===== config.mk =====
export PLATFORM = asap7
export DESIGN_NAME = fp_mult_pipe
export DESIGN_NICKNAME = d
export VERILOG_FILES = /design/src/rtl/fp_mult_pkg.sv /design/src/rtl/fp_mult_pipe_round_pack.sv /design/src/rtl/fp_mult_pipe.sv
export SDC_FILE = /design/constraint.sdc
export NUM_CORES = 2
export LEC_CHECK = 0
export BUFFER_PORTS_ARGS = -buffer_cell BUFx2_ASAP7_75t_R
export CORE_MARGIN = 1
export CORE_UTILIZATION = 40
export CORNER = TC
export CTS_CLUSTER_DIAMETER = 50
export DETAILED_ROUTE_END_ITERATION = 16
export PLACE_DENSITY_LB_ADDON = 0.2
export SYNTH_ARGS = -nofsm -noshare
export SYNTH_HDL_FRONTEND = slang
export SYNTH_HIERARCHICAL = 1
export SYNTH_MINIMUM_KEEP_SIZE = 0
export SYNTH_SLANG_ARGS = --single-unit

===== constraint.sdc =====
# times in ps, capacitances in fF
create_clock -name clk -period 1040 [get_ports clk]
set_input_delay 208 -clock clk [delete_from_list [all_inputs] [get_ports clk]]
set_output_delay 208 -clock clk [all_outputs]
set_load 1 [all_outputs]

===== src/rtl/fp_mult_pkg.sv =====
// Shared types and constant generators for the pipelined IEEE-754 multiplier.
// Rounding mode is selected by FP_MULT_RNE_EN (defined: round-to-nearest-even, undefined: truncate).
package fp_mult_pkg;

    typedef enum logic [1:0] {ZERO, NORM, INF, NAN} fp_class_e;

    function automatic int fpBias(input int expW);
        return (1 << (expW - 1)) - 1;
    endfunction

    // Canonical quiet NaN: sign 0, exponent all ones, fraction MSB set, rest clear.
    function automatic logic [63:0] fpQnan(input int expW, input int manW);
        logic [63:0] ones;
        ones = (64'd1 << (expW + 1)) - 64'd1;
        return ones << (manW - 1);
    endfunction

endpackage


===== src/rtl/fp_mult_pipe_round_pack.sv =====
// Final-stage normalize, round, pack and flag generation for the FP multiplier.
// FP_MULT_RNE_EN selects round-to-nearest-even; otherwise the product is truncated.
module fp_round_pack
    import fp_mult_pkg::*;
#(
    parameter int EXP_W = 8,
    parameter int MAN_W = 23,
    parameter int W     = 1 + EXP_W + MAN_W
) (
    input  logic                    i_sign,
    input  fp_class_e               i_cls,
    input  logic signed [EXP_W+1:0] i_expSum,
    input  logic [2*MAN_W+1:0]      i_prod,
    output logic [W-1:0]            o_result,
    output logic                    o_overflow,
    output logic                    o_underflow,
    output logic                    o_invalid
);
    localparam int EW2 = EXP_W + 2;
    localparam int PW  = 2 * MAN_W + 2;
    localparam logic signed [EW2-1:0] EXP_MAX  = EW2'((1 << EXP_W) - 1);
    localparam logic signed [EW2-1:0] EXP_ZERO = '0;
    localparam logic signed [EW2-1:0] EXP_ONE  = EW2'(1);
    localparam logic [63:0]           QNAN_64  = fpQnan(EXP_W, MAN_W);
    localparam logic [W-1:0]          QNAN     = QNAN_64[W-1:0];

    logic [MAN_W-1:0]       w_mant;
    logic                   w_guard;
    logic                   w_sticky;
    logic                   w_roundUp;
    logic [MAN_W:0]         w_mantR;
    logic signed [EW2-1:0]  w_expN;
    logic signed [EW2-1:0]  w_expF;

    // Product of two [1,2) significands lies in [1,4); bring it back to [1,2).
    always_comb begin
        if (i_prod[PW-1]) begin
            w_mant   = i_prod[PW-2 -: MAN_W];
            w_guard  = i_prod[MAN_W];
            w_sticky = |i_prod[MAN_W-1:0];
            w_expN   = i_expSum + EXP_ONE;
        end else begin
            w_mant   = i_prod[PW-3 -: MAN_W];
            w_guard  = i_prod[MAN_W-1];
            w_sticky = |i_prod[MAN_W-2:0];
            w_expN   = i_expSum;
        end
    end

`ifdef FP_MULT_RNE_EN
    assign w_roundUp = w_guard & (w_sticky | w_mant[0]);
`else
    logic w_unusedRoundBits;
    assign w_unusedRoundBits = w_guard | w_sticky;
    assign w_roundUp = 1'b0;
`endif

    assign w_mantR = {1'b0, w_mant} + {{MAN_W{1'b0}}, w_roundUp};
    assign w_expF  = w_mantR[MAN_W] ? (w_expN + EXP_ONE) : w_expN;

    always_comb begin
        o_result    = '0;
        o_overflow  = 1'b0;
        o_underflow = 1'b0;
        o_invalid   = 1'b0;
        case (i_cls)
            NAN: begin
                o_result  = QNAN;
                o_invalid = 1'b1;
            end
            INF:  o_result = {i_sign, {EXP_W{1'b1}}, {MAN_W{1'b0}}};
            ZERO: o_result = {i_sign, {(W-1){1'b0}}};
            default: begin
                if (w_expF >= EXP_MAX) begin
                    o_result   = {i_sign, {EXP_W{1'b1}}, {MAN_W{1'b0}}};
                    o_overflow = 1'b1;
                end else if (w_expF <= EXP_ZERO) begin
                    o_result    = {i_sign, {(W-1){1'b0}}};
                    o_underflow = 1'b1;
                end else begin
                    o_result = {i_sign, w_expF[EXP_W-1:0], w_mantR[MAN_W-1:0]};
                end
            end
        endcase
    end

endmodule


===== src/rtl/fp_mult_pipe.sv =====
// Three-stage pipelined IEEE-754 multiplier with valid/ready on both sides.
// Rounding mode is selected by FP_MULT_RNE_EN (defined: RNE, undefined: truncation).
module fp_mult_pipe
    import fp_mult_pkg::*;
#(
    parameter int EXP_W = 8,
    parameter int MAN_W = 23,
    parameter int W     = 1 + EXP_W + MAN_W
) (
    input  logic         clk,
    input  logic         rst_n,
    input  logic         in_valid,
    output logic         in_ready,
    input  logic [W-1:0] a,
    input  logic [W-1:0] b,
    output logic         out_valid,
    input  logic         out_ready,
    output logic [W-1:0] result,
    output logic         overflow,
    output logic         underflow,
    output logic         invalid
);
    localparam int EW2 = EXP_W + 2;
    localparam int SW  = MAN_W + 1;
    localparam logic signed [EW2-1:0] BIAS = EW2'(fpBias(EXP_W));

    typedef struct packed {
        logic                  sign;
        fp_class_e             cls;
        logic signed [EW2-1:0] expSum;
        logic [SW-1:0]         sigA;
        logic [SW-1:0]         sigB;
    } s12_t;

    typedef struct packed {
        logic                  sign;
        fp_class_e             cls;
        logic signed [EW2-1:0] expSum;
        logic [2*SW-1:0]       prod;
    } s23_t;

    function automatic fp_class_e classify(input logic [EXP_W-1:0] e, input logic [MAN_W-1:0] f);
        if (e == '0) return ZERO;
        if (e != '1) return NORM;
        if (f == '0) return INF;
        return NAN;
    endfunction

    fp_class_e    w_clsA, w_clsB;
    s12_t         w_s1, r_s1;
    s23_t         w_s2, r_s2;
    logic         r_v1, r_v2, r_v3;
    logic         w_load1, w_load2, w_load3;
    logic [W-1:0] w_result, r_result;
    logic         w_overflow, w_underflow, w_invalid;
    logic         r_overflow, r_underflow, r_invalid;

    // A stage may load when empty or when its successor is taking its entry.
    assign w_load3  = !r_v3 || out_ready;
    assign w_load2  = !r_v2 || w_load3;
    assign w_load1  = !r_v1 || w_load2;
    assign in_ready = w_load1;

    // Operand pair collapses to a single class, ordered by special-case precedence.
    always_comb begin
        w_clsA      = classify(a[W-2 -: EXP_W], a[MAN_W-1:0]);
        w_clsB      = classify(b[W-2 -: EXP_W], b[MAN_W-1:0]);
        w_s1        = '0;
        w_s1.sign   = a[W-1] ^ b[W-1];
        w_s1.expSum = $signed({2'b00, a[W-2 -: EXP_W]}) + $signed({2'b00, b[W-2 -: EXP_W]}) - BIAS;
        w_s1.sigA   = {1'b1, a[MAN_W-1:0]};
        w_s1.sigB   = {1'b1, b[MAN_W-1:0]};
        if (w_clsA == NAN || w_clsB == NAN ||
            (w_clsA == INF && w_clsB == ZERO) || (w_clsA == ZERO && w_clsB == INF))
            w_s1.cls = NAN;
        else if (w_clsA == INF || w_clsB == INF)
            w_s1.cls = INF;
        else if (w_clsA == ZERO || w_clsB == ZERO)
            w_s1.cls = ZERO;
        else
            w_s1.cls = NORM;
    end

    always_comb begin
        w_s2        = '0;
        w_s2.sign   = r_s1.sign;
        w_s2.cls    = r_s1.cls;
        w_s2.expSum = r_s1.expSum;
        w_s2.prod   = (2*SW)'(r_s1.sigA) * (2*SW)'(r_s1.sigB);
    end

    fp_round_pack #(.EXP_W(EXP_W), .MAN_W(MAN_W), .W(W)) u_roundPack (
        .i_sign      (r_s2.sign),
        .i_cls       (r_s2.cls),
        .i_expSum    (r_s2.expSum),
        .i_prod      (r_s2.prod),
        .o_result    (w_result),
        .o_overflow  (w_overflow),
        .o_underflow (w_underflow),
        .o_invalid   (w_invalid)
    );

    always_ff @(posedge clk or negedge rst_n) begin
        if (!rst_n) begin
            r_v1 <= 1'b0;
            r_s1 <= '0;
        end else if (w_load1) begin
            r_v1 <= in_valid;
            if (in_valid) r_s1 <= w_s1;
        end
    end

    always_ff @(posedge clk or negedge rst_n) begin
        if (!rst_n) begin
            r_v2 <= 1'b0;
            r_s2 <= '0;
        end else if (w_load2) begin
            r_v2 <= r_v1;
            if (r_v1) r_s2 <= w_s2;
        end
    end

    // Output register holds its contents while the consumer stalls.
    always_ff @(posedge clk or negedge rst_n) begin
        if (!rst_n) begin
            r_v3        <= 1'b0;
            r_result    <= '0;
            r_overflow  <= 1'b0;
            r_underflow <= 1'b0;
            r_invalid   <= 1'b0;
        end else if (w_load3) begin
            r_v3 <= r_v2;
            if (r_v2) begin
                r_result    <= w_result;
                r_overflow  <= w_overflow;
                r_underflow <= w_underflow;
                r_invalid   <= w_invalid;
            end
        end
    end

    assign out_valid = r_v3;
    assign result    = r_result;
    assign overflow  = r_overflow;
    assign underflow = r_underflow;
    assign invalid   = r_invalid;

endmodule


Word level (Yosys, flattened, before mapping):

Cells that the tools add are included.

* flip-flop bits (word level): 160
* input bits: 68
* output and inout bits: 37
* word-level logic and storage cells: 93

* add/sub/neg operators: 3
* multiply operators: 1
* magnitude comparators: 2
* equality and inequality tests: 8
* mux-type cells: 38
* bitwise gates (word level): 1
* reductions and logical operators: 24

Operators by type and width (number)
* one-hot mux 32 bit (3 select lines): 1
* 2-to-1 mux 31 bit: 2
* multiplier 24 x 24 -> 48 bit: 1
* logical NOT 23 bit: 2
* 2-to-1 mux 2 bit: 14
* 2-to-1 mux 23 bit: 1
* 2-to-1 mux 1 bit: 19
* logical NOT 8 bit: 2
* != test 8 bit (second input constant): 2
* equality test 2 bit (second input constant): 6
* adder 10 x 2 -> 10 bit (second input constant): 1
* greater-or-equal comparator 10 x 9 -> 1 bit (second input constant): 1
* less-or-equal comparator 10 x 1 -> 1 bit (second input constant): 1
* 2-to-1 mux 10 bit: 1
* subtractor 9 x 7 -> 10 bit (second input constant): 1
* adder 8 x 8 -> 9 bit: 1
* logical OR 1 bit: 8
* logical NOT 2 bit: 3
* AND reduction 2 bit: 3
* logical NOT 1 bit: 3
* OR reduction 3 bit: 1
* logical AND 1 bit: 2
* bitwise XOR 1 bit: 1

Logic depth before layout (Yosys ltp):

* depth in word-level cells: 13
* mapped depth: 26
* mapped depth without buffers: 23

By module:

The synthesis kept the hierarchy.

Modules (own cells, without submodules)
* fp_mult_pipe: instances 1, cells each 3312, area an instance 373.044 µm², seq. area each 60.274 µm²
* fp_round_pack: instances 1, cells each 128, area an instance 13.122 µm², seq. area each 0.000 µm²

Least setup slack after synthesis:

OpenSTA, ideal clock, no wires.

* kind: register to register
* start point: register r_s1[7] (netlist bit)
* end point: register r_s2[41] (netlist bit)
* setup time: 8.5 ps
* data arrival time: 968.9 ps
* required time: 1031.5 ps
* slack: 62.6 ps
* stages on the path, launching flop included: 27
* buffers on the path: 3
* period minus slack after synthesis: 977.4 ps
* cells stage by stage: DFFASRHQNx1 -> BUFx2 -> BUFx2 -> BUFx2 -> NOR2x1 -> FAx1 -> INVx1 -> FAx1 -> INVx1 -> FAx1 -> INVx1 -> FAx1 -> INVx1 -> FAx1 -> INVx1 -> FAx1 -> INVx1 -> FAx1 -> XOR2x2 -> NAND2x1 -> OR3x1 -> OR3x1 -> OA211x2 -> OA211x2 -> OA21x2 -> OR4x1 -> OA211x2

* word-level cells in the longest chain between the ends: 1

Ends and longest elaborated chain
* start, declared: RTL line fp_mult_pipe.sv:50 `s12_t w_s1, r_s1;`
* start signal, assigned: RTL line fp_mult_pipe.sv:109 `if (in_valid) r_s1 <= w_s1;`
* multiplier 24 x 24 -> 48 bit: RTL line fp_mult_pipe.sv:89 `w_s2.prod = (2*SW)'(r_s1.sigA) * (2*SW)'(r_s1.sigB);`
* end signal, assigned: RTL line fp_mult_pipe.sv:119 `if (r_v1) r_s2 <= w_s2;`
* end, declared: RTL line fp_mult_pipe.sv:51 `s23_t w_s2, r_s2;`

No other way between the ends.
A chain may end at the register's enable or synchronous reset.

Worst setup path in the final report:

* start point: register r_s1[3] (netlist bit)
* end point: register r_s2[41] (netlist bit)

The elaborated chain is that of the path after synthesis.

==> impl_metrics.toml <==
[sta]
finClkSkew_ps = 14.8
setup_viol = 0
tightest_slew_ps = 257
fin_setup_tns_ps = 0
fin_crit_sh_pct = 96.7
maxSlewViolCount = 0
rsz0062_at_grt = "false"
slew_headroom_pct = 19.6
min_period_ps = 1005
hold_viol_final = 0
fmax_mhz = 995

[cts]
cts_made_buffers = 17
clk_latency_ps = 87
htreeDepth = 4
cts.hold.buffers_added = 0
clockBufferDepth = 2
cts_sinks = 136
cts_root_buf = "BUFx8"
tritoncts = "built"
clk_pin_slew_ps = 13

[critical_path]
crit_arrival_ps = 1082
rr_worst_depth = 24
reg2reg_to = "r_s2[41]$_DFFE_PN0P_"
worst-path-max-fanout = 9
cp.required_ps = 1117
r2r_slack_ps = 35
r2r_start = "r_s1[3]$_DFFE_PN0P_"
setup.worst_path.end_class = "flip-flop"
start_kind = "flip-flop"
criticalPathCategory = "flip-flop to flip-flop"

[drt]
drtIter0Drc = 602
drt-m2-wl_microns = 3180
final_antenna_net_count = 0
vias = 24700
wl_per_cell_microns = 2.22
finalWirelength_microns = 8400
m4_length_microns = 785
route.detailed.drc = 0
wl_m3_microns = 4260
drtPass1Iterations = 4
drt-vias-per-instance = 6.52

[yosys]
syn_inst = 3315
yosys_warnings = 33
avgSynthCellArea_sq_um = 0.111
syn-cell-area_sq_um = 367

[layout]
area_delta_synth_final_pct = 7.60
nFillCells = 5065
final_common_cell = "INVx1"
final_cell_mix = "INVx1, NOR2x1, FAx1"
drive_gt1_share_pct = 22.8
layout.nets = 4049
design_area_sq_um = 395
antenna_cells = 0

[min_path]
whs_path_depth = 1
min_path_type = "flip-flop to flip-flop"
min_from = "r_s1[59]$_DFFE_PN0P_"
hold-path-endpoint = "r_s1[59]$_DFFE_PN0P_"

[floorplan]
ioPinCount = 105
core_sq_um = 906
start_util_pct = 40.5
num_rows = 111
die_area_sq_um = 1040
die_h_microns = 32.3
die_w_microns = 32.3

[place]
dpl.hpwl_microns = 7170
portBuffers = 104
dpl_cell_area_sq_um = 388
gp_congestion = 0.611

[grt]
grt_usage_pct = 10.1
overflow = 0
grt_pass1_wl_microns = 13300
grt_pass1_vias = 23800
grt_max_degree = 89

[status]
status = "complete, no violations"

[run]
drv_cap = 0
-- critical path, cell delays in order (launching register included) --
cell and delay [ps]:
DFFASRHQNx1 108, BUFx6f 45, NOR2x1 20, FAx1 45
INVx1 20, FAx1 53, INVx1 25, FAx1 44
INVx1 19, FAx1 42, INVx1 20, FAx1 60
INVx1 28, FAx1 44, INVx1 19, FAx1 85
OR2x2 42, MAJx2 30, MAJx2 29, MAJx2 28
OA211x2 41, OA211x2 38, OA21x2 28, OR4x1 37
OA211x2 36
-- flip-flops by register name, summed over array words and instances (netlist names) --
register / flops
r_s2: 38
result: 32
overflow: 1
invalid: 1
r_s1: 60
r_v1: 1
out_valid: 1
underflow: 1
r_v2: 1
-- how the worst max path moves through the flow --
stage               cells past startpoint                   end                 start
finish                                 24  r_s2[41]$_DFFE_PN0P_   r_s1[3]$_DFFE_PN0P_
global route                           23  r_s2[41]$_DFFE_PN0P_  r_s1[12]$_DFFE_PN0P_
CTS                                    20  r_s2[41]$_DFFE_PN0P_   r_s1[1]$_DFFE_PN0P_
detailed placement                     24  r_s2[37]$_DFFE_PN0P_  r_s1[34]$_DFFE_PN0P_
global placement                       23  r_s2[37]$_DFFE_PN0P_   r_s1[0]$_DFFE_PN0P_
floorplan                              25  r_s2[41]$_DFFE_PN0P_  r_s1[47]$_DFFE_PN0P_
-- per-layer routing --
layer	share of wire [%]	up-vias	track usage [%]
M1	-	8732	-
M2	38	14600	24.1
M3	51	1283	20.9
M4	9.3	149	2.57
M5	2.2	0	1.74
M6	0	0	0
M7	0	-	0
-- per-stage QoR --
stage	hold WS [ps]	setup slack, ps	util, %	cells
final	59.2	34.5	43.6	3793
after global routing	61.1	2.10	43.6	3793
after CTS	49.0	45.8	43.6	3790
after detailed placement	59.5	37.1	42.8	3759
after global placement	59.4	38.9	42.8	3759
after floorplan	57.3	65.2	-	3450
-- area by class of cell --
type                    count  area (sq um)  area share, %
clock inverters            11          1.72          0.435
tie cells                 136          5.95           1.50
inverters                 909          39.8           10.1
well taps                 278          8.11           2.05
flip-flops and latches    136          51.6           13.0
multi-input cells        2078           262           66.3
repair buffers            225          20.5           5.19
clock buffers              20          5.73           1.45
-- timing repair --
action | 4_1_cts | 5_1_grt
resized for setup | 0 | 0
setup buffers | 0 | 3
setup endpoints to repair | 0 | 2
Power is not shown: default switching activity piles up to over one toggle a cycle in this logic, so the estimate is an artifact.
